This run uses the IHP SG13G2 PDK with a modified .lib file. The gates' delay, capacitance and power values were changed, so the results differ from those of the original IHP SG13G2. The other PDK files (.lef, .gds, wire RC) are unchanged.

$ cat config.mk
export PLATFORM = ihp-sg13g2
export DESIGN_NAME = menu_navigator_flat
export DESIGN_NICKNAME = d
export VERILOG_FILES = /design/src/rtl/menu_navigator_if.sv /design/src/rtl/menu_navigator.sv /design/src/flat_wrapper.sv
export SDC_FILE = /design/constraint.sdc
export NUM_CORES = 1
export LEC_CHECK = 0
export ABC_AREA = 1
export BUFFER_PORTS_ARGS = -buffer_cell sg13g2_buf_2
export CAP_MARGIN = 10
export CORE_UTILIZATION = 30
export DETAILED_ROUTE_END_ITERATION = 6
export LIB_FILES = /design/modified/sg13g2_stdcell_typ_1p20V_25C.lib
export RECOVER_POWER = 25
export SLEW_MARGIN = 40
export SYNTH_ARGS = -nofsm -noshare
export SYNTH_HDL_FRONTEND = slang
export SYNTH_SLANG_ARGS = --single-unit
$ cat constraint.sdc
create_clock -name clock -period 4.09 [get_ports clock]
set_input_delay 1.0225 -clock clock [delete_from_list [all_inputs] [get_ports clock]]
set_output_delay 1.0225 -clock clock [all_outputs]
set_load 0.01 [all_outputs]
$ cat src/rtl/menu_navigator_if.sv
`default_nettype none
// ============================================================================
// Module      : menu_navigator_if
// Description : Control/status bundle between the menu front end and the
//               menu_navigator core. The master side drives the arrow keys,
//               field select and confirm/ack; the slave side is the core.
// Revision    : 1.0 - initial release
// ============================================================================
interface menu_navigator_if #(
  parameter int N_CAMPOS = 5,
  parameter int W        = 4
);
  localparam int SEL_W = $clog2(N_CAMPOS);

  logic                  right_arrow_pressed;
  logic                  left_arrow_pressed;
  logic                  load_initial;
  logic [SEL_W-1:0]      campo_sel;
  logic                  confirma;
  logic                  config_ack;
  logic [N_CAMPOS*W-1:0] valores;
  logic [N_CAMPOS*W-1:0] config_out;
  logic                  config_valid;
  logic                  alterado;
  logic [W-1:0]          arduino_out;

  modport master (
    output right_arrow_pressed, left_arrow_pressed, load_initial,
           campo_sel, confirma, config_ack,
    input  valores, config_out, config_valid, alterado, arduino_out
  );

  modport slave (
    input  right_arrow_pressed, left_arrow_pressed, load_initial,
           campo_sel, confirma, config_ack,
    output valores, config_out, config_valid, alterado, arduino_out
  );
endinterface
`default_nettype wire

$ cat src/rtl/menu_navigator.sv
`default_nettype none
// ============================================================================
// Module      : menu_navigator
// Description : N-field menu configuration navigator. Arrow presses (with
//               auto-repeat) step the selected field, wrapping or saturating.
//               A confirm/ack handshake publishes a configuration snapshot and
//               the selected field is registered out for the Arduino link.
// Revision    : 1.0 - initial release
// ============================================================================
module menu_navigator #(
  parameter int                  N_CAMPOS     = 5,
  parameter int                  MAX_OPCOES   = 16,
  parameter logic [N_CAMPOS*5-1:0] OPCOES     = {5'd3, 5'd16, 5'd4, 5'd2, 5'd3},
  parameter int                  WRAP         = 1,
  parameter int                  REPEAT_DELAY = 25_000_000,
  parameter int                  REPEAT_RATE  = 5_000_000
) (
  input  wire logic           clock,
  input  wire logic           reset,
  menu_navigator_if.slave     bus
);
  localparam int W  = $clog2(MAX_OPCOES);
  localparam int NW = N_CAMPOS * W;

  logic          r_right_prev;
  logic          r_left_prev;
  logic          r_conf_prev;
  logic          r_armed;       // both arrows seen released since reset
  logic          r_rep_flag;    // first auto-repeat already fired
  logic [31:0]   r_hold_cnt;
  logic [NW-1:0] r_vals;
  logic [NW-1:0] r_cfg;
  logic          r_valid;
  logic          r_alt;
  logic [W-1:0]  r_ard;

  logic          w_right, w_left;
  logic          w_sel_ok, w_both, w_one_held, w_active;
  logic          w_edge_r, w_edge_l, w_edge;
  logic [31:0]   w_rep_target;
  logic          w_rep_hit;
  logic          w_do_r, w_do_l;
  logic          w_conf_edge;
  logic          w_changed;
  logic [NW-1:0] w_next_vals;
  logic [W-1:0]  w_sel_val;

  // Step right by one within a field of count c
  function automatic logic [W-1:0] f_inc(input logic [W-1:0] v, input logic [4:0] c);
    logic [W-1:0] last;
    last = W'(c - 5'd1);
    if (v == last) f_inc = (WRAP != 0) ? '0 : v;
    else           f_inc = v + 1'b1;
  endfunction

  // Step left by one within a field of count c
  function automatic logic [W-1:0] f_dec(input logic [W-1:0] v, input logic [4:0] c);
    logic [W-1:0] last;
    last = W'(c - 5'd1);
    if (v == '0) f_dec = (WRAP != 0) ? last : v;
    else         f_dec = v - 1'b1;
  endfunction

  assign w_right     = bus.right_arrow_pressed;
  assign w_left      = bus.left_arrow_pressed;
  assign w_sel_ok    = int'(bus.campo_sel) < N_CAMPOS;
  assign w_both      = w_right & w_left;
  assign w_one_held  = w_right ^ w_left;
  // A held arrow after reset is ignored until both arrows have been released
  assign w_active    = r_armed & w_sel_ok & ~w_both;
  assign w_edge_r    = w_right & ~r_right_prev;
  assign w_edge_l    = w_left & ~r_left_prev;
  assign w_edge      = w_edge_r | w_edge_l;
  assign w_rep_target = r_rep_flag ? 32'(REPEAT_RATE - 1) : 32'(REPEAT_DELAY - 1);
  assign w_rep_hit   = (REPEAT_DELAY != 0) && w_active && w_one_held && !w_edge &&
                       (r_hold_cnt == w_rep_target);
  assign w_do_r      = w_active & w_right & (w_edge_r | w_rep_hit);
  assign w_do_l      = w_active & w_left  & (w_edge_l | w_rep_hit);
  assign w_conf_edge = bus.confirma & ~r_conf_prev;
  assign w_changed   = (w_next_vals != r_vals);

  // Next field values after this cycle's step, and the selected field's value
  always_comb begin
    w_next_vals = r_vals;
    w_sel_val   = '0;
    for (int i = 0; i < N_CAMPOS; i++) begin
      if (int'(bus.campo_sel) == i) begin
        w_sel_val = r_vals[i*W +: W];
        if (w_do_r)      w_next_vals[i*W +: W] = f_inc(r_vals[i*W +: W], OPCOES[i*5 +: 5]);
        else if (w_do_l) w_next_vals[i*W +: W] = f_dec(r_vals[i*W +: W], OPCOES[i*5 +: 5]);
      end
    end
  end

  // Edge history, arming and the shared auto-repeat counter
  always_ff @(posedge clock or posedge reset) begin
    if (reset) begin
      r_right_prev <= 1'b0;
      r_left_prev  <= 1'b0;
      r_conf_prev  <= 1'b0;
      r_armed      <= 1'b0;
      r_rep_flag   <= 1'b0;
      r_hold_cnt   <= '0;
    end else begin
      r_right_prev <= w_right;
      r_left_prev  <= w_left;
      r_conf_prev  <= bus.confirma;
      if (!w_right && !w_left) r_armed <= 1'b1;
      if ((REPEAT_DELAY != 0) && w_active && w_one_held && !w_edge && !w_rep_hit)
        r_hold_cnt <= r_hold_cnt + 32'd1;
      else
        r_hold_cnt <= '0;
      if (!(w_active && w_one_held) || w_edge) r_rep_flag <= 1'b0;
      else if (w_rep_hit)                      r_rep_flag <= 1'b1;
    end
  end

  // Field values and the changed-since-confirm flag
  always_ff @(posedge clock or posedge reset) begin
    if (reset) begin
      r_vals <= '0;
      r_alt  <= 1'b0;
    end else begin
      r_vals <= bus.load_initial ? '0 : w_next_vals;
      // A step landing in the confirm cycle is not in the snapshot, so it
      // keeps the flag set rather than being cleared by the confirm
      if ((bus.load_initial && (|r_vals)) || (!bus.load_initial && w_changed))
        r_alt <= 1'b1;
      else if (w_conf_edge)
        r_alt <= 1'b0;
    end
  end

  // Snapshot handshake: confirm edge wins over a same-cycle ack
  always_ff @(posedge clock or posedge reset) begin
    if (reset) begin
      r_cfg   <= '0;
      r_valid <= 1'b0;
    end else if (w_conf_edge) begin
      r_cfg   <= r_vals;
      r_valid <= 1'b1;
    end else if (bus.config_ack) begin
      r_valid <= 1'b0;
    end
  end

  // Registered selected-field value for the Arduino link (0 if out of range)
  always_ff @(posedge clock or posedge reset) begin
    if (reset) r_ard <= '0;
    else       r_ard <= w_sel_val;
  end

  assign bus.valores      = r_vals;
  assign bus.config_out   = r_cfg;
  assign bus.config_valid = r_valid;
  assign bus.alterado     = r_alt;
  assign bus.arduino_out  = r_ard;
endmodule
`default_nettype wire

$ cat src/flat_wrapper.sv
// flat-port wrapper written by rule: the top's interface ports become plain ports
module menu_navigator_flat 
#(
  parameter int                  N_CAMPOS     = 5,
  parameter int                  MAX_OPCOES   = 16,
  parameter logic [N_CAMPOS*5-1:0] OPCOES     = {5'd3, 5'd16, 5'd4, 5'd2, 5'd3},
  parameter int                  WRAP         = 1,
  parameter int                  REPEAT_DELAY = 25_000_000,
  parameter int                  REPEAT_RATE  = 5_000_000
)
  (clock, reset, bus_right_arrow_pressed, bus_left_arrow_pressed, bus_load_initial, bus_campo_sel, bus_confirma, bus_config_ack, bus_valores, bus_config_out, bus_config_valid, bus_alterado, bus_arduino_out);
  menu_navigator_if #(.N_CAMPOS(N_CAMPOS), .W((4))) bus_i ();
  input  wire logic clock;
  input  wire logic reset;
  input wire logic [$bits(bus_i.right_arrow_pressed)-1:0] bus_right_arrow_pressed;
  input wire logic [$bits(bus_i.left_arrow_pressed)-1:0] bus_left_arrow_pressed;
  input wire logic [$bits(bus_i.load_initial)-1:0] bus_load_initial;
  input wire logic [$bits(bus_i.campo_sel)-1:0] bus_campo_sel;
  input wire logic [$bits(bus_i.confirma)-1:0] bus_confirma;
  input wire logic [$bits(bus_i.config_ack)-1:0] bus_config_ack;
  output wire logic [$bits(bus_i.valores)-1:0] bus_valores;
  output wire logic [$bits(bus_i.config_out)-1:0] bus_config_out;
  output wire logic [$bits(bus_i.config_valid)-1:0] bus_config_valid;
  output wire logic [$bits(bus_i.alterado)-1:0] bus_alterado;
  output wire logic [$bits(bus_i.arduino_out)-1:0] bus_arduino_out;
  assign bus_i.right_arrow_pressed = bus_right_arrow_pressed;
  assign bus_i.left_arrow_pressed = bus_left_arrow_pressed;
  assign bus_i.load_initial = bus_load_initial;
  assign bus_i.campo_sel = bus_campo_sel;
  assign bus_i.confirma = bus_confirma;
  assign bus_i.config_ack = bus_config_ack;
  assign bus_valores = bus_i.valores;
  assign bus_config_out = bus_i.config_out;
  assign bus_config_valid = bus_i.config_valid;
  assign bus_alterado = bus_i.alterado;
  assign bus_arduino_out = bus_i.arduino_out;
  menu_navigator #(.N_CAMPOS(N_CAMPOS), .MAX_OPCOES(MAX_OPCOES), .OPCOES(OPCOES), .WRAP(WRAP), .REPEAT_DELAY(REPEAT_DELAY), .REPEAT_RATE(REPEAT_RATE)) u_core (.clock(clock), .reset(reset), .bus(bus_i));
endmodule
$ cat ihp-sg13g2_excerpts/config.mk
# From ihp-sg13g2/config.mk (excerpt)
# A value set with ?= is a default, which the design's own settings replace.
export DONT_USE_CELLS += \
sg13g2_lgcp_1 \
sg13g2_sighold \
sg13g2_slgcp_1 \
sg13g2_dfrbp_2
export IO_PLACER_V ?= Metal2
export IO_PLACER_H ?= Metal3
export CORE_MARGIN ?= 17.5
export PLACE_DENSITY ?= 0.65
export MIN_ROUTING_LAYER    ?= Metal2
export MAX_ROUTING_LAYER    ?= Metal5
$ cat ihp-sg13g2_excerpts/tech.lef
# From ihp-sg13g2/lef/sg13g2_tech.lef (excerpt)
LAYER Metal1
  TYPE ROUTING ;
  DIRECTION HORIZONTAL ;
  PITCH 0.42 ;
  WIDTH 0.16 ;
END Metal1
LAYER Metal2
  TYPE ROUTING ;
  DIRECTION VERTICAL ;
  PITCH 0.48 ;
  WIDTH 0.20 ;
END Metal2
LAYER Metal3
  TYPE ROUTING ;
  DIRECTION HORIZONTAL ;
  PITCH 0.42 ;
  WIDTH 0.20 ;
END Metal3
LAYER Metal4
  TYPE ROUTING ;
  DIRECTION VERTICAL ;
  PITCH 0.48 ;
  WIDTH 0.20 ;
END Metal4
LAYER Metal5
  TYPE ROUTING ;
  DIRECTION HORIZONTAL ;
  PITCH 0.42 ;
  WIDTH 0.20 ;
END Metal5
# From ihp-sg13g2/lef/sg13g2_stdcell.lef (excerpt)
SITE CoreSite
  CLASS CORE ;
  SIZE 0.48 BY 3.78 ;
END CoreSite
$ cat ihp-sg13g2_excerpts/setRC.tcl
# From ihp-sg13g2/setRC.tcl (excerpt)
# Resistance in kohm and capacitance in pF, per um of wire. Final timing uses extracted values instead.
set_layer_rc -layer Metal2 -resistance 2.53519E-03 -capacitance 1.69121E-04
set_layer_rc -layer Metal3 -resistance 1.54329E-03 -capacitance 1.82832E-04
set_layer_rc -layer Metal4 -resistance 6.31424E-04 -capacitance 1.66454E-04
set_layer_rc -layer Metal5 -resistance 6.84051E-04 -capacitance 8.57431E-05
set_wire_rc -signal -resistance 2.07259E-03 -capacitance 1.73072E-04
set_wire_rc -clock -resistance 2.48603E-03 -capacitance 1.44812E-04
$ cat ihp-sg13g2_excerpts/modified/cells.lib
/* Modified .lib (not the original IHP SG13G2 values) */
/* Excerpt of the modified library that the flow read. Cells: for some kinds of gate, the type with
   the most total area after synthesis of run 1. Some cells of the worst setup path after layout of
   run 1 are included. Delay tables are given for some arcs of that path, cut to the rows and
   columns near its slews and loads. Where several tables fit an arc's edges, the slowest sets its
   delay; tables that set no delay on this path are left out. The other tables are samples, cut to
   their first index points. Everything else is left out. */
/* /design/modified/sg13g2_stdcell_typ_1p20V_25C.lib (modified) */
library (sg13g2_stdcell_typ_1p20V_25C) {
  delay_model : table_lookup;
  capacitive_load_unit (1,pf);
  leakage_power_unit : "1pW";
  time_unit : "1ns";
  voltage_unit : "1V";
  input_threshold_pct_fall : 50;
  input_threshold_pct_rise : 50;
  nom_voltage : 1.2;
  output_threshold_pct_fall : 50;
  output_threshold_pct_rise : 50;
  slew_lower_threshold_pct_fall : 20;
  slew_lower_threshold_pct_rise : 20;
  slew_upper_threshold_pct_fall : 80;
  slew_upper_threshold_pct_rise : 80;
  power_lut_template (POWER_7x7ds1) {
    variable_1 : input_transition_time;
    variable_2 : total_output_net_capacitance;
  }
  lu_table_template (TIMING_DELAY_7x7ds1) {
    variable_1 : input_net_transition;
    variable_2 : total_output_net_capacitance;
  }
  power_lut_template (passive_POWER_7x1ds1) {
    variable_1 : input_transition_time;
  }
  cell (sg13g2_a21oi_1) {
    area : 9.072;
    cell_leakage_power : 66.3967;
    pin (Y) {
      direction : "output";
      function : "!((A1*A2)+B1)";
      max_capacitance : 0.3;
      timing () {
        related_pin : "B1";
        timing_sense : negative_unate;
        timing_type : combinational;
        when : "(A1 * !A2)";
        cell_rise (TIMING_DELAY_7x7ds1) {
          index_1 ("0.0186, 0.0966");
          index_2 ("0.001, 0.0234");
          values ( \
            "0.0318613, 0.128075", \
            "0.0514614, 0.153446" \
          );
        }
      }
    }
    pin (A1) {
      direction : "input";
      capacitance : 0.00358656;
    }
    pin (A2) {
      direction : "input";
      capacitance : 0.00362889;
    }
    pin (B1) {
      direction : "input";
      capacitance : 0.00342517;
    }
  }
  cell (sg13g2_and2_1) {
    area : 9.072;
    cell_leakage_power : 107.336;
    pin (X) {
      direction : "output";
      function : "(A*B)";
      max_capacitance : 0.3;
      timing () {
        related_pin : "A";
        timing_sense : positive_unate;
        timing_type : combinational;
        cell_rise (TIMING_DELAY_7x7ds1) {
          index_1 ("0.0186, 0.0966, 0.174");
          index_2 ("0.001, 0.0234");
          values ( \
            "0.0643086, 0.13103", \
            "0.0955326, 0.163198", \
            "0.116023, 0.184489" \
          );
        }
      }
    }
    pin (A) {
      direction : "input";
      capacitance : 0.0030765;
    }
    pin (B) {
      direction : "input";
      capacitance : 0.00306871;
    }
  }
  cell (sg13g2_buf_1) {
    area : 7.2576;
    cell_leakage_power : 49.6426;
    pin (X) {
      direction : "output";
      function : "A";
      max_capacitance : 0.3;
    }
    pin (A) {
      direction : "input";
      capacitance : 0.00278397;
    }
  }
  cell (sg13g2_buf_2) {
    area : 9.072;
    pin (X) {
      direction : "output";
      function : "A";
      max_capacitance : 0.6;
      timing () {
        related_pin : "A";
        timing_sense : positive_unate;
        timing_type : combinational;
        cell_fall (TIMING_DELAY_7x7ds1) {
          index_1 ("0.0186, 0.0966");
          index_2 ("0.001, 0.0468");
          values ( \
            "0.0622687, 0.125019", \
            "0.0992753, 0.163352" \
          );
        }
      }
    }
    pin (A) {
      direction : "input";
      capacitance : 0.00322169;
    }
  }
  cell (sg13g2_dfrbpq_1) {
    area : 48.9888;
    cell_leakage_power : 224.627;
    pin (Q) {
      direction : "output";
      function : "IQ";
      max_capacitance : 0.3;
      timing () {
        related_pin : "CLK";
        timing_sense : non_unate;
        timing_type : rising_edge;
        cell_rise (TIMING_DELAY_7x7ds1) {
          index_1 ("0.0186, 0.0966");
          index_2 ("0.001, 0.0234, 0.039");
          values ( \
            "0.115671, 0.163951, 0.196005", \
            "0.143473, 0.192179, 0.224319" \
          );
        }
      }
    }
    pin (CLK) {
      direction : "input";
      capacitance : 0.00268659;
      internal_power () {
        rise_power (passive_POWER_7x1ds1) {
          index_1 ("0.0186, 0.0966, 0.174");
          values ( \
            "0.00872697, 0.0084218, 0.00844265" \
          );
        }
      }
    }
    pin (D) {
      direction : "input";
      capacitance : 0.00137703;
    }
    pin (RESET_B) {
      direction : "input";
      capacitance : 0.00493406;
    }
    ff (IQ,IQN) {
      clear : "RESET_B'";
      clocked_on : "CLK";
      next_state : "D";
    }
  }
  cell (sg13g2_inv_1) {
    area : 5.4432;
    cell_leakage_power : 48.5125;
    pin (Y) {
      direction : "output";
      function : "!(A)";
      max_capacitance : 0.3;
      timing () {
        related_pin : "A";
        timing_sense : negative_unate;
        timing_type : combinational;
        cell_fall (TIMING_DELAY_7x7ds1) {
          index_1 ("0.0186, 0.0966, 0.174");
          index_2 ("0.001, 0.0234, 0.039");
          values ( \
            "0.0268431, 0.0974001, 0.143921", \
            "0.0535737, 0.159098, 0.209901", \
            "0.0680492, 0.205058, 0.264832" \
          );
        }
      }
      internal_power () {
        related_pin : "A";
        rise_power (POWER_7x7ds1) {
          index_1 ("0.0186, 0.0966");
          index_2 ("0.001, 0.0234");
          values ( \
            "0.00100212, 0.00128867", \
            "0.00100183, 0.00112916" \
          );
        }
      }
    }
    pin (A) {
      direction : "input";
      capacitance : 0.00295347;
    }
  }
  cell (sg13g2_mux2_1) {
    area : 18.144;
    cell_leakage_power : 201.998;
    pin (X) {
      direction : "output";
      function : "(!S*A0)+(S*A1)";
      max_capacitance : 0.3;
      timing () {
        related_pin : "A0";
        timing_sense : positive_unate;
        timing_type : combinational;
        cell_rise (TIMING_DELAY_7x7ds1) {
          index_1 ("0.0186, 0.0966, 0.174");
          index_2 ("0.001, 0.0234");
          values ( \
            "0.0754296, 0.142855", \
            "0.109336, 0.177079", \
            "0.13241, 0.201005" \
          );
        }
      }
    }
    pin (A0) {
      direction : "input";
      capacitance : 0.00291958;
    }
    pin (A1) {
      direction : "input";
      capacitance : 0.00302884;
    }
    pin (S) {
      direction : "input";
      capacitance : 0.00530283;
    }
  }
  cell (sg13g2_nand2_1) {
    area : 7.2576;
    cell_leakage_power : 43.0602;
    pin (Y) {
      direction : "output";
      function : "!(A*B)";
      max_capacitance : 0.3;
      timing () {
        related_pin : "A";
        timing_sense : negative_unate;
        timing_type : combinational;
        cell_rise (TIMING_DELAY_7x7ds1) {
          index_1 ("0.0186, 0.0966, 0.174");
          index_2 ("0.001, 0.0234, 0.039");
          values ( \
            "0.0184016, 0.0703568, 0.105378", \
            "0.0354015, 0.104906, 0.141176", \
            "0.0438852, 0.132279, 0.172882" \
          );
        }
      }
      internal_power () {
        related_pin : "B";
        rise_power (POWER_7x7ds1) {
          index_1 ("0.0186, 0.0966");
          index_2 ("0.001, 0.0234, 0.039");
          values ( \
            "0.00186061, 0.00200133, 0.00197779", \
            "0.0017151, 0.00187149, 0.00187645" \
          );
        }
      }
    }
    pin (A) {
      direction : "input";
      capacitance : 0.00259734;
    }
    pin (B) {
      direction : "input";
      capacitance : 0.00268031;
    }
  }
  cell (sg13g2_nor3_1) {
    area : 9.072;
    cell_leakage_power : 86.5265;
    pin (Y) {
      direction : "output";
      function : "!(A+B+C)";
      max_capacitance : 0.3;
      timing () {
        related_pin : "A";
        timing_sense : negative_unate;
        timing_type : combinational;
        cell_rise (TIMING_DELAY_7x7ds1) {
          index_1 ("0.0186, 0.0966, 0.174, 0.3294");
          index_2 ("0.001, 0.0234, 0.039");
          values ( \
            "0.0783019, 0.281114, 0.420385", \
            "0.104387, 0.309044, 0.448751", \
            "0.120228, 0.331177, 0.471102", \
            "0.141402, 0.3713, 0.513629" \
          );
        }
      }
    }
    pin (A) {
      direction : "input";
      capacitance : 0.00388416;
    }
    pin (B) {
      direction : "input";
      capacitance : 0.00389872;
    }
    pin (C) {
      direction : "input";
      capacitance : 0.0037394;
    }
  }
  cell (sg13g2_o21ai_1) {
    area : 9.072;
    cell_leakage_power : 67.1192;
    pin (Y) {
      direction : "output";
      function : "!((A1+A2)*B1)";
      max_capacitance : 0.3;
      timing () {
        related_pin : "A2";
        timing_sense : negative_unate;
        timing_type : combinational;
        cell_fall (TIMING_DELAY_7x7ds1) {
          index_1 ("0.174, 0.3294");
          index_2 ("0.001, 0.0234");
          values ( \
            "0.0978527, 0.256948", \
            "0.117392, 0.317472" \
          );
        }
      }
    }
    pin (A1) {
      direction : "input";
      capacitance : 0.00421444;
    }
    pin (A2) {
      direction : "input";
      capacitance : 0.00417575;
    }
    pin (B1) {
      direction : "input";
      capacitance : 0.00401204;
    }
  }
  cell (sg13g2_or2_1) {
    area : 9.072;
    cell_leakage_power : 73.5328;
    pin (X) {
      direction : "output";
      function : "(A+B)";
      max_capacitance : 0.3;
      timing () {
        related_pin : "A";
        timing_sense : positive_unate;
        timing_type : combinational;
        cell_rise (TIMING_DELAY_7x7ds1) {
          index_1 ("0.0186, 0.0966, 0.174");
          index_2 ("0.001, 0.0234");
          values ( \
            "0.060876, 0.132128", \
            "0.101013, 0.17283", \
            "0.126897, 0.199653" \
          );
        }
      }
    }
    pin (A) {
      direction : "input";
      capacitance : 0.00209844;
    }
    pin (B) {
      direction : "input";
      capacitance : 0.00195255;
    }
  }
  cell (sg13g2_xnor2_1) {
    area : 14.5152;
    cell_leakage_power : 118.808;
    pin (Y) {
      direction : "output";
      function : "!(A^B)";
      max_capacitance : 0.3;
      timing () {
        related_pin : "A";
        timing_sense : non_unate;
        timing_type : combinational;
        cell_rise (TIMING_DELAY_7x7ds1) {
          index_1 ("0.0186, 0.0966, 0.174");
          index_2 ("0.001, 0.0234");
          values ( \
            "0.0467806, 0.160317", \
            "0.0704665, 0.187981", \
            "0.0851806, 0.211876" \
          );
        }
      }
    }
    pin (A) {
      direction : "input";
      capacitance : 0.00590288;
    }
    pin (B) {
      direction : "input";
      capacitance : 0.00534273;
    }
  }
}
Results with the modified .lib:
# [After elaboration in Yosys (flattened, before gate mapping)]
# Cells that the tools add are included.
[word_totals] regBits=83 out_inout_bits=46
[op_classes] addsub=11 n_lt_le_gt_ge=1 n_eq_ne=11 muxes=39 bitwise=18 n_reduce_logical=25
[op_table] op="2-to-1 mux 4 bit" n=30
[op_table] op="adder 32 x 1 -> 32 bit (second input constant)" n=1
[op_table] op="equality test 32 bit" n=1
[op_table] op="2-to-1 mux 32 bit" n=1
[op_table] op="2-to-1 mux 25 bit" n=1
[op_table] op="adder 4 x 1 -> 4 bit (second input constant)" n=5
[op_table] op="zero test 4 bit" n=5
[op_table] op="2-to-1 mux 20 bit" n=1
[op_table] op="inequality test 20 bit" n=1
[op_table] op="OR reduction 20 bit" n=1
[op_table] op="subtractor 4 x 1 -> 4 bit (second input constant)" n=5
[op_table] op="equality test 4 x 2 -> 1 bit (second input constant)" n=3
[op_table] op="AND 1 bit" n=10
[op_table] op="equality test 3 bit (second input constant)" n=3
[op_table] op="logical AND 1 bit" n=7
[op_table] op="zero test 1 bit" n=6
[op_table] op="2-to-1 mux 1 bit" n=6
[op_table] op="nonzero test 2 bit" n=3
[op_table] op="equality test 4 x 1 -> 1 bit (second input constant)" n=1
[op_table] op="equality test 4 bit (second input constant)" n=1
[op_table] op="inverter 1 bit" n=4
[op_table] op="equality test 3 x 2 -> 1 bit (second input constant)" n=1
[op_table] op="zero test 3 bit" n=1
[op_table] op="less-than comparator 3 bit (second input constant)" n=1
[op_table] op="3 further kinds" n=6

# [Logic depth before layout (Yosys ltp)]
# Gate-level depths: netlist of run 1.
[depth] depth_word=15 ltp_mapped=21 depth_no_buf=21

# [Worst setup path before layout of run 1]
# Ideal clock, no wire load.
[synth_timing] path_type="input to register" start="in bus_campo_sel[0]" end="reg u_core.r_vals[13] (netlist: u_core.bus.valores[13])" arrival_time_ns=2.245 t_required_ns=4.001 path_slack_ns=1.756 stages=16 path_cell_list="nor2_1 -> inv_1 -> nand2_1 -> nand2_1 -> nor2_1 -> inv_1 -> nor2_1 -> nand2_1 -> nand2_1 -> nand2b_1 -> buf_1 -> nand2_1 -> inv_1 -> nor3_1 -> o21ai_1 -> a21oi_1"
[synth_via] elab_chain_cells=12 elab_cells_between_ends=17 cone_classes="order compare: 1; eq/ne: 1; mux: 4; bitwise: 8; reduce/logical: 3"
[synth_rtl] element="from (decl)" line_no="flat_wrapper.sv:18" text="input wire logic [$bits(bus_i.campo_sel)-1:0] bus_campo_sel;"
[synth_rtl] element="less-than comparator 3 bit" line_no="menu_navigator.sv:66" text="assign w_sel_ok = int'(bus.campo_sel) < N_CAMPOS;"
[synth_rtl] element="AND 1 bit (2 in a row)" line_no="menu_navigator.sv:70" text="assign w_active = r_armed & w_sel_ok & ~w_both;"
[synth_rtl] element="logical AND 1 bit (3 in a row)" line_no="menu_navigator.sv:75" text="assign w_rep_hit = (REPEAT_DELAY != 0) && w_active && w_one_held && !w_edge &&"
[synth_rtl] element="OR 1 bit" line_no="menu_navigator.sv:78" text="assign w_do_l = w_active & w_left & (w_edge_l | w_rep_hit);"
[synth_rtl] element="AND 1 bit" line_no="menu_navigator.sv:78"
[synth_rtl] element="2-to-1 mux 4 bit" line_no="menu_navigator.sv:90" text="else if (w_do_l) w_next_vals[i*W +: W] = f_dec(r_vals[i*W +: W], OPCOES[i*5 +: 5]);"
[synth_rtl] element="2-to-1 mux 4 bit" line_no="menu_navigator.sv:89" text="if (w_do_r) w_next_vals[i*W +: W] = f_inc(r_vals[i*W +: W], OPCOES[i*5 +: 5]);"
[synth_rtl] element="2-to-1 mux 4 bit (*)" line_no="menu_navigator.sv:87" text="if (int'(bus.campo_sel) == i) begin"
[synth_rtl] element="2-to-1 mux 20 bit (*)" line_no="menu_navigator.sv:124" text="r_vals <= bus.load_initial ? '0 : w_next_vals;"
[synth_rtl] element="to (signal assigned)" line_no="menu_navigator.sv:124"
[synth_rtl] element="to (decl)" line_no="menu_navigator.sv:31" text="logic [NW-1:0] r_vals;"
# Every way passes the cells marked *; elsewhere a longest branch is shown, timed or not.
# A chain may end at the register's enable or synchronous reset.

# [Final worst setup path of run 1]
# Ends and elaborated chain as after synthesis.

# [The excerpt's cells in the synthesized netlist of run 1]
[synth_cell_usage] lib_cell="dfrbpq_1" n=83 area_um2=4066.1
[synth_cell_usage] lib_cell="nand2_1" n=111 area_um2=805.6
[synth_cell_usage] lib_cell="inv_1" n=89 area_um2=484.4
[synth_cell_usage] lib_cell="a21oi_1" n=38 area_um2=344.7
[synth_cell_usage] lib_cell="o21ai_1" n=33 area_um2=299.4
[synth_cell_usage] lib_cell="nor3_1" n=31 area_um2=281.2
[synth_cell_usage] lib_cell="buf_1" n=18 area_um2=130.6
[synth_cell_usage] lib_cell="xnor2_1" n=9 area_um2=130.6
[synth_cell_usage] lib_cell="and2_1" n=3 area_um2=27.2
[synth_cell_usage] lib_cell="mux2_1" n=1 area_um2=18.1
[synth_cell_usage] lib_cell="buf_2" n=1 area_um2=9.1
[synth_cell_usage] lib_cell="or2_1" n=1 area_um2=9.1
[synth_cell_usage] lib_cell="other types (13)" n=135 area_um2=1268.2
[synth_cell_usage] lib_cell="all cells" n=553 area_um2=7874.5

# [Slew, load and delay along the final worst setup path of run 1]
# Extracted parasitics: loads include the wires, and delays are computed at the effective capacitance, not at the whole load.
[layout_path_start] path_type="input to register" input_arrival_ns=1.0225
[layout_path_arcs] lib_cell="buf_2" pins="A->X" edge_in_out="fall->fall" wire_delay_in_ns=0.0001 in_slew_ns=0.0001 output_load_pF=0.0197 arc_delay_ns=0.0790
[layout_path_arcs] lib_cell="nor2_1" pins="A->Y" edge_in_out="fall->rise" wire_delay_in_ns=0.0001 in_slew_ns=0.0423 output_load_pF=0.0038 arc_delay_ns=0.0671
[layout_path_arcs] lib_cell="inv_1" pins="A->Y" edge_in_out="rise->fall" wire_delay_in_ns=0.0000 in_slew_ns=0.0516 output_load_pF=0.0127 arc_delay_ns=0.0826
[layout_path_arcs] lib_cell="nand2_1" pins="A->Y" edge_in_out="fall->rise" wire_delay_in_ns=0.0001 in_slew_ns=0.0679 output_load_pF=0.0090 arc_delay_ns=0.0517
[layout_path_arcs] lib_cell="nand2_1" pins="A->Y" edge_in_out="rise->fall" wire_delay_in_ns=0.0002 in_slew_ns=0.0434 output_load_pF=0.0083 arc_delay_ns=0.0568
[layout_path_arcs] lib_cell="nor2_1" pins="B->Y" edge_in_out="fall->rise" wire_delay_in_ns=0.0001 in_slew_ns=0.0493 output_load_pF=0.0081 arc_delay_ns=0.0895
[layout_path_arcs] lib_cell="inv_1" pins="A->Y" edge_in_out="rise->fall" wire_delay_in_ns=0.0001 in_slew_ns=0.0876 output_load_pF=0.0090 arc_delay_ns=0.0868
[layout_path_arcs] lib_cell="nor2_1" pins="A->Y" edge_in_out="fall->rise" wire_delay_in_ns=0.0001 in_slew_ns=0.0615 output_load_pF=0.0039 arc_delay_ns=0.0737
[layout_path_arcs] lib_cell="nand2_1" pins="B->Y" edge_in_out="rise->fall" wire_delay_in_ns=0.0000 in_slew_ns=0.0631 output_load_pF=0.0244 arc_delay_ns=0.1242
[layout_path_arcs] lib_cell="nand2_1" pins="A->Y" edge_in_out="fall->rise" wire_delay_in_ns=0.0002 in_slew_ns=0.1209 output_load_pF=0.0034 arc_delay_ns=0.0463
[layout_path_arcs] lib_cell="nand2b_1" pins="B->Y" edge_in_out="rise->fall" wire_delay_in_ns=0.0000 in_slew_ns=0.0354 output_load_pF=0.0348 arc_delay_ns=0.1508
[layout_path_arcs] lib_cell="nand2_1" pins="B->Y" edge_in_out="fall->rise" wire_delay_in_ns=0.0008 in_slew_ns=0.1663 output_load_pF=0.0309 arc_delay_ns=0.1521
[layout_path_arcs] lib_cell="inv_1" pins="A->Y" edge_in_out="rise->fall" wire_delay_in_ns=0.0001 in_slew_ns=0.1247 output_load_pF=0.0282 arc_delay_ns=0.1923
[layout_path_arcs] lib_cell="nor3_1" pins="A->Y" edge_in_out="fall->rise" wire_delay_in_ns=0.0004 in_slew_ns=0.1453 output_load_pF=0.0098 arc_delay_ns=0.1958
[layout_path_arcs] lib_cell="o21ai_1" pins="A2->Y" edge_in_out="rise->fall" wire_delay_in_ns=0.0001 in_slew_ns=0.1793 output_load_pF=0.0043 arc_delay_ns=0.1222
[layout_path_arcs] lib_cell="a21oi_1" pins="B1->Y" edge_in_out="fall->rise" wire_delay_in_ns=0.0000 in_slew_ns=0.0816 output_load_pF=0.0026 arc_delay_ns=0.0547
[layout_path_end] arrival_time_ns=2.6504 t_required_ns=4.3318 path_slack_ns=1.6813

Results with the modified .lib:
==> impl_metrics.yaml, run 1 <==
outcome:
  outcome: "finished, violations left"
  violations: "max-fanout violations"
sta:
  setup_violations: 0
  grt_setup_unrepaired: "false"
  min_period_ns: 2.41
  hold_viol: 0
  clock_skew_ns: 0.00444
  setup_ws_ns: 1.68
  slew_violations: 0
  fin_crit_sh_pct: 58.9
  fanout_violations: 1
  max_freq_ghz: 0.415
  holdWs_ns: 0.229
  worstMarginPinSlew_ns: 0.572
  relSlewSlack_pct: 77.2
  timing.setup.tns_ns: 0
clock_tree:
  numCtsBuffers: 17
  clkLatencyLatePin_ns: 0.33
  htreeDepth: 4
  clk_path_buf_depth: 2
  clock_sinks: 83
  cts_setup_buffers: 0
  clk_pin_slew_ns: 0.03
  root_buffer: "buf_8"
  cts-resized-gates: 0
  cts_tree: "done"
  postCtsHoldBufs: 0
final_layout:
  most-common-layout-cells: "nand2_1, inv_1, dfrbpq_1"
  drive_gt1_share_pct: 11.9
  mostFrequentLayoutCell: "nand2_1"
  design_area_mm2: 0.00928
  seq_area_mm2: 0.00407
  nNetsFinal: 647
  nFillCells: 1664
  syn2layout_area_growth_pct: 17.9
  diodes: 0
  final_util_pct: 36.3
  multi_input_area_mm2: 0.00318
routing:
  via_per_inst: 5.87
  wl_metal2_um: 8620
  vias: 3801
  dr.pass1.iters: 4
  wl_per_cell_um: 24.5
  drtIter0Drc: 138
  wl_um: 15800
  route.metal3.wl_um: 6920
  drc: 0
  ant_nets: 0
  wl_metal4_um: 311
placement:
  dp_hpwl_um: 12600
  gp_congestion: 0.497
  port_buffers: 55
  dpl-instance-area_mm2: 0.00844
  pre_cts_slack_ns: 1.35
global_route:
  antenna_found_initial: 0
  grt_usage_pct: 5.72
  grt_max_degree: 17
  grt_pass1_wl_um: 25300
  gr-total-overflow: 0
  grt_pass1_vias: 3925
logic_synthesis:
  yosys.area.top_type: "dfrbpq_1"
  ys_seq_area_share_pct: 51.6
  syn_area_mm2: 0.00787
  synth_seq_cells: 83
  yosysTopAreaCellShare_pct: 51.6
  synth_area_leaders: "dfrbpq_1, nand2_1, inv_1"
  syn-num-nets: 563
  yosys_warnings: 1
  synthCells: 553
  synth_area_per_cell_um2: 14.2
  synthDistinctLibCells: 25
pwr:
  leakagePower_nw: 571
  peakVddDrop_v: 0.00461
  cellPowerDensity_mw_per_mm2: 207
worst_setup_path:
  cp.arrival_ns: 2.65
  end_kind: "flop"
  reg2reg_to: "u_core.r_hold_cnt[30]"
  worstSetupStartpoint: "bus_campo_sel[0]"
  cp_max_fo: 8
  cp.required_ns: 4.33
  worstSetupStartpointType: "input port"
  rr_worst_depth: 12
  worstReg2RegStart: "u_core.r_hold_cnt[0]"
  endpoint: "u_core.bus.valores[13]"
  r2r_slack_ns: 1.99
  worstSetupPathType: "in -> reg"
run:
  max-cap-violations: 0
floorplan:
  num_io_pins: 56
  start_util_pct: 30.8
  chipHeight_um: 197
  dieArea_mm2: 0.0388
  core_region_area_mm2: 0.0256
  taps: 0
  dieWidth_um: 197
  rows: 42
hold_path:
  hold-path-cell-count: 2
  hp-class: "reg -> reg"
-- stage by stage --
step,instances,total power (W)
6_report,648,0.00192
5_1_grt,648,0.00198
4_1_cts,648,0.00194
3_5_place_dp,618,0.00100
3_3_place_gp,618,0.00100
2_1_floorplan,553,0.000964
-- worst min-delay path by stage --
stage                                startpoint                     to
after floorplan           u_core.r_hold_cnt[31]  u_core.r_hold_cnt[31]
after global placement    u_core.r_hold_cnt[31]  u_core.r_hold_cnt[31]
after detailed placement    u_core.bus.alterado    u_core.bus.alterado
after CTS                   u_core.bus.alterado    u_core.bus.alterado
after global routing       u_core.r_hold_cnt[9]   u_core.r_hold_cnt[9]
final                       u_core.bus.alterado    u_core.bus.alterado
-- cell families (layout without fill, tap and decap cells) --
group           count (synthesis)  in the layout  share of synthesized area (%)
flops                          83             83                           51.6
compound gates                 81             81                           9.93
simple gates                  270            270                           28.5
xor+xnor                        9              9                           1.66
mux                             1              1                          0.230
buf+inv                       109            204                           8.02
-- power by group --
part	total [W]	switching [W]	internal, W
clock network	0.000926	0.000288	0.000637
logic	0.0000997	0.0000677	0.0000319
registers	0.000894	0.0000108	0.000883
-- state kept, by name, summed over array words and instances (netlist names), 4 cells and up --
register	cells
u_core.bus.arduino_out	4
u_core.bus.valores	20
u_core.r_hold_cnt	32
u_core.bus.config_out	20
-- per-layer routing --
layer   vias to the layer above  global-route usage [%]  share of wire [%]
Metal3                       43                    9.06                 44
Metal1                     2040                       -                  -
Metal2                     1718                    14.4                 54
Metal4                        0                       0                2.0
Metal5                        -                       0                  0
-- cell type report --
type,count,area share [%]
sequential,83,43.8
multi-input combinational,361,34.2
clock buffer,30,9.09
timing repair buffer,84,7.58
inverter,90,5.30
-- cells in the mapped netlist --
master,number
a21o_1,2
a21oi_1,38
a221oi_1,7
a22oi_1,1
and2_1,3
buf_1,18
buf_2,1
dfrbpq_1,83
inv_1,89
inv_2,1
mux2_1,1
nand2_1,111
nand2b_1,16
nand3_1,36
nand3b_1,1
nand4_1,16
nor2_1,36
nor2_2,1
nor2b_1,8
nor2b_2,6
nor3_1,31
nor4_1,4
o21ai_1,33
or2_1,1
xnor2_1,9
-- critical path: stages --
cell and delay [ns]:
buf_2 0.08, nor2_1 0.07, inv_1 0.08, nand2_1 0.05, nand2_1 0.06, nor2_1 0.09
inv_1 0.09, nor2_1 0.07, nand2_1 0.12, nand2_1 0.05, nand2b_1 0.15, nand2_1 0.15
inv_1 0.19, nor3_1 0.20, o21ai_1 0.12, a21oi_1 0.05
Note: power is estimated with default switching activity, not from simulation.
==> run 2, diff against run 1 <==
- ABC_AREA: 1 -> 0
- clock period: 4.09 -> 2 ns (I/O delays scaled with it)
Results with the modified .lib:
==> run 2 against run 1 <==
Against the previous run: the run still ends with max-fanout violations unresolved; core utilization down 0.39 points; final cell count down 7.1%; synthesized area up 4.9%; via count up 2.7%; largest power group unchanged.
==> impl_metrics.yaml, run 2 <==
pwr:
  peakVddDrop_v: 0.00800
  cellPowerDensity_mw_per_mm2: 401
  p_total_w: 0.00387
  leakagePower_nw: 607
clock_tree:
  clkLatencyLatePin_ns: 0.34
  root_buffer: "buf_8"
  cts_tree: "done"
  clk_path_buf_depth: 2
  postCtsHoldBufs: 0
  htreeDepth: 4
  cts-resized-gates: 0
  cts_setup_buffers: 0
  clock_sinks: 83
  numCtsBuffers: 17
  clk_pin_slew_ns: 0.03
placement:
  gp_congestion: 0.515
  port_buffers: 55
  pre_cts_slack_ns: 0.0294
  dp_hpwl_um: 13000
  dpl-instance-area_mm2: 0.00884
sta:
  min_period_ns: 1.72
  slew_violations: 0
  grt_setup_unrepaired: "false"
  hold_viol: 0
  fin_crit_sh_pct: 85.9
  holdWs_ns: 0.227
  setup_ws_ns: 0.283
  relSlewSlack_pct: 87.5
  max_freq_ghz: 0.582
  worstMarginPinSlew_ns: 0.313
  timing.setup.tns_ns: 0
  fanout_violations: 1
  setup_violations: 0
  clock_skew_ns: 0.0110
global_route:
  grt_pass1_vias: 4085
  gr-total-overflow: 0
  grt_max_degree: 17
  grt_usage_pct: 5.89
  antenna_found_initial: 0
  grt_pass1_wl_um: 27100
worst_setup_path:
  critPathBufInv: 1
  cp.required_ns: 2.24
  cpMostUsedCell: "and4_1"
  worstSetupPathType: "reg -> reg"
  cp_max_fo: 7
  slowest_stage: "and4_1"
  end_kind: "flop"
  cpPeakStageDelay_ns: 0.26
  path_cells: "and4_1, nand2_1, nor4_1, nand3_1, a21oi_2, buf_1, and4_1, o21ai_1, a21oi_1"
  critPathTopFamily: "simple AND/OR/NAND/NOR gates"
  cp.arrival_ns: 1.96
  worstSetupStartpointType: "flop"
routing:
  drc: 0
  wl_um: 16900
  drtIter0Drc: 187
  wl_per_cell_um: 28.1
  dr.pass1.iters: 4
  via_per_inst: 6.48
  vias: 3903
  ant_nets: 0
logic_synthesis:
  synthCells: 496
  yosysTopAreaCellShare_pct: 49.2
  yosys.area.top_type: "dfrbpq_1"
  synth_area_leaders: "dfrbpq_1, mux2_1, nor2_1"
  syn-num-nets: 506
  syn_area_mm2: 0.00826
  synth_ff_type: "dfrbpq_1"
  synthDistinctLibCells: 33
  yosysMostFrequentCell: "dfrbpq_1"
  synth_seq_cells: 83
  ys_seq_area_share_pct: 49.2
  synth_area_per_cell_um2: 16.7
  netlist_top_cells_count: "dfrbpq_1, nor2_1, nand2_1"
  yosys_warnings: 1
outcome:
  outcome: "finished, violations left"
  violations: "max-fanout violations"
final_layout:
  syn2layout_area_growth_pct: 16.9
  mostFrequentLayoutCell: "dfrbpq_1"
  design_area_mm2: 0.00965
  largest_reg_flops: 32
  top_register: "u_core.r_hold_cnt"
  most-common-layout-cells: "dfrbpq_1, buf_1, nor2_1"
  drive_gt1_share_pct: 13.0
  diodes: 0
  nNetsFinal: 601
floorplan:
  chipHeight_um: 201
  core_region_area_mm2: 0.0269
  rows: 43
  num_io_pins: 56
  dieArea_mm2: 0.0404
  taps: 0
  dieWidth_um: 201
  start_util_pct: 30.7
run:
  max-cap-violations: 0
hold_path:
  hp-class: "reg -> reg"
run 2: cell types whose count changed after synthesis, moves of 15 or more:
| cell | change |
|---|---|
| nand2_1 | -68 |
| inv_1 | -64 |
| mux2_1 | +23 |
| nand3_1 | -23 |
| nor2_1 | +23 |
| nor3_1 | -22 |
| a21oi_1 | -18 |
| xor2_1 | +16 |
| and2_1 | +15 |
run 2: layout make-up:
type / instances / area [um2]
clock buffers: 30 / 844
fillers: 1733 / 17300
inverters: 25 / 136
multi-input cells: 353 / 3710
flip-flops and latches: 83 / 4070
repair buffers: 111 / 902
run 2: routing by layer:
layer	wire (um)	GRT usage [%]	vias up
Metal1	-	-	1975
Metal2	9420	15.4	1811
Metal3	7020	8.87	117
Metal4	510	0	0
Metal5	0	0	-
run 2: worst register-to-register path: stages (launching register included):
cell	delay [ns]
dfrbpq_1	0.17
and4_1	0.26
nand2_1	0.07
nor4_1	0.23
nand3_1	0.21
a21oi_2	0.14
buf_1	0.18
and4_1	0.19
o21ai_1	0.10
a21oi_1	0.08
run 2: power by group:
group / switching (W) / internal (W)
combinational: 0.000116 / 0.0000561
sequential: 0.0000118 / 0.00179
clock: 0.000596 / 0.00130
run 2: kinds of logic after synthesis:
family | count (synthesis) | synth area share (%)
buf+inv | 60 | 5.91
xor+xnor | 35 | 6.15
mux | 24 | 5.27
simple gates | 208 | 22.7
compound gates | 86 | 10.7
flops | 83 | 49.2
run 2: worst paths after layout:
check	cells past startpoint	end	slack [ns]	from
worst min-delay path	2	u_core.r_rep_flag	0.23	u_core.r_rep_flag
worst max-delay path	9	u_core.bus.valores[19]	0.28	u_core.r_hold_cnt[0]
worst min register to register	2	u_core.r_rep_flag	0.23	u_core.r_rep_flag
worst max register to register	9	u_core.bus.valores[19]	0.28	u_core.r_hold_cnt[0]
max in group asynchronous	4	u_core.bus.valores[10]	0.88	reset
min in group asynchronous	2	u_core.bus.config_out[6]	0.53	reset
run 2: per-stage QoR:
| stage | util (%) | instances |
|---|---|---|
| floorplan | - | 496 |
| global placement | 32.8 | 572 |
| detailed placement | 32.8 | 572 |
| CTS | 36.0 | 602 |
| global route | 35.9 | 602 |
| finish | 35.9 | 602 |
==> run 3, diff against run 2 <==
- BUFFER_PORTS_ARGS: -buffer_cell sg13g2_buf_2 -> default
- DONT_BUFFER_PORTS: default -> 1
Results with the modified .lib:
==> run 3 against run 2 <==
Against the previous run: the flow still finishes with violations (max-fanout violations); global-route usage shrank 0.27 points; die area is the same; clock power is essentially flat; highest routed layer is now Metal5.
==> impl_metrics.yaml, run 3 (synthesized netlist as in run 2, its figures left out) <==
global_route:
  grt_pass1_wl_um: 25500
  antenna_found_initial: 0
  grt_max_degree: 23
  gr-total-overflow: 0
  grt_usage_pct: 5.63
  grt_pass1_vias: 3767
routing:
  wl_metal2_um: 8590
  drc: 0
  vias: 3638
  wl_metal4_um: 545
  dr.pass1.iters: 4
  route.metal3.wl_um: 6960
  wl_um: 16100
  drtIter0Drc: 163
  wl_per_cell_um: 30.1
  via_per_inst: 6.80
  ant_nets: 0
worst_setup_path:
  r2r_slack_ns: 0.26
  rr_worst_depth: 9
  cp.arrival_ns: 1.98
  cpPeakStageDelay_ns: 0.23
  slowest_stage: "nor4_1"
  path_cells: "nor4_1, nand4_1, nor4_1, nand3_1, a21oi_2, buf_1, nand4_1, nand2b_1, a221oi_1"
  critPathTopFamily: "simple AND/OR/NAND/NOR gates"
  worstSetupPathType: "reg -> reg"
  worstReg2RegStart: "u_core.r_hold_cnt[10]"
  cp_max_fo: 7
  critPathBufInv: 1
  worstSetupStartpointType: "flop"
  end_kind: "flop"
  path_depth: 9
  reg2reg_to: "u_core.bus.valores[3]"
  cp.required_ns: 2.24
run:
  max-cap-violations: 0
final_layout:
  seq_area_mm2: 0.00407
  multi_input_area_mm2: 0.00370
  top_register: "u_core.r_hold_cnt"
  diodes: 0
  drive_gt1_share_pct: 4.49
  syn2layout_area_growth_pct: 9.73
  most-common-layout-cells: "dfrbpq_1, nor2_1, buf_1"
  nNetsFinal: 534
  largest_reg_flops: 32
  mostFrequentLayoutCell: "dfrbpq_1"
  nFillCells: 1735
  final_util_pct: 33.7
clock_tree:
  postCtsHoldBufs: 0
  cts-resized-gates: 0
  cts_tree: "done"
  clk_path_buf_depth: 2
  root_buffer: "buf_8"
  clkLatencyLatePin_ns: 0.33
  htreeDepth: 4
  clk_pin_slew_ns: 0.03
  numCtsBuffers: 17
  cts_setup_buffers: 0
  clock_sinks: 83
pwr:
  peakVddDrop_v: 0.00849
  leakagePower_nw: 625
  cellPowerDensity_mw_per_mm2: 422
floorplan:
  num_io_pins: 56
  dieArea_mm2: 0.0404
  start_util_pct: 30.7
  rows: 43
  core_region_area_mm2: 0.0269
  chipHeight_um: 201
  taps: 0
  dieWidth_um: 201
sta:
  relSlewSlack_pct: 88.3
  hold_viol: 0
  setup_violations: 0
  max_freq_ghz: 0.575
  clock_skew_ns: 0.00672
  setup_ws_ns: 0.261
  min_period_ns: 1.74
  worstMarginPinSlew_ns: 0.294
  timing.setup.tns_ns: 0
  fin_crit_sh_pct: 86.9
  grt_setup_unrepaired: "false"
  fanout_violations: 1
  slew_violations: 0
outcome:
  violations: "max-fanout violations"
  outcome: "finished, violations left"
placement:
  gp_congestion: 0.511
  port_buffers: 0
  pre_cts_slack_ns: 0.0595
  dp_hpwl_um: 12500
hold_path:
  hp-class: "in -> reg"
  hold_end: "u_core.r_conf_prev"
  hold-path-cell-count: 0
  holdCritStartpoint: "bus_confirma"
==> run 3: changes by cell type in the layout (fill, tap and decap cells not counted) <==
cell	before	now
buf_1	71	57
nor3_2	2	1
buf_2	53	0
nor3_1	9	10
==> run 3: metrics by stage <==
stage                     std cells  instance area, um2  power [W]  hold WS (ns)
final                           535                9060    0.00382         0.187
after global routing            535                9060    0.00394         0.157
after CTS                       535                9070    0.00386         0.172
after detailed placement        505                8230    0.00196         0.226
after global placement          505                8230    0.00195         0.219
after floorplan                 496                8260    0.00193         0.200
==> run 3: how the worst max path moves through the flow <==
stage / startpoint / to / slack [ns]
3_3_place_gp: bus_campo_sel[0] / u_core.bus.valores[3] / 0.14
3_5_place_dp: bus_campo_sel[0] / u_core.bus.valores[3] / 0.06
5_1_grt: u_core.r_hold_cnt[0] / u_core.bus.valores[3] / 0.06
2_1_floorplan: bus_campo_sel[0] / u_core.bus.valores[2] / 0.29
6_report: u_core.r_hold_cnt[10] / u_core.bus.valores[3] / 0.26
4_1_cts: u_core.r_hold_cnt[0] / u_core.bus.valores[3] / 0.26
==> run 3: layer usage <==
layer / share of wire, % / track usage, %
Metal5: 0.012 / 0
Metal4: 3.4 / 0.254
Metal2: 53 / 13.9
Metal3: 43 / 8.90
==> run 3: power by group <==
part	internal [W]	switching [W]	total (W)
Clock	0.00130	0.000581	0.00189
Sequential	0.00179	0.0000168	0.00181
Combinational	0.0000406	0.0000896	0.000130
==> run 3: layout make-up <==
cell class | count | share of cell area [%]
Clock buffer | 30 | 9.31
Inverter | 25 | 1.50
Multi-Input combinational cell | 353 | 40.8
Sequential cell | 83 | 44.9
Timing Repair Buffer | 44 | 3.52
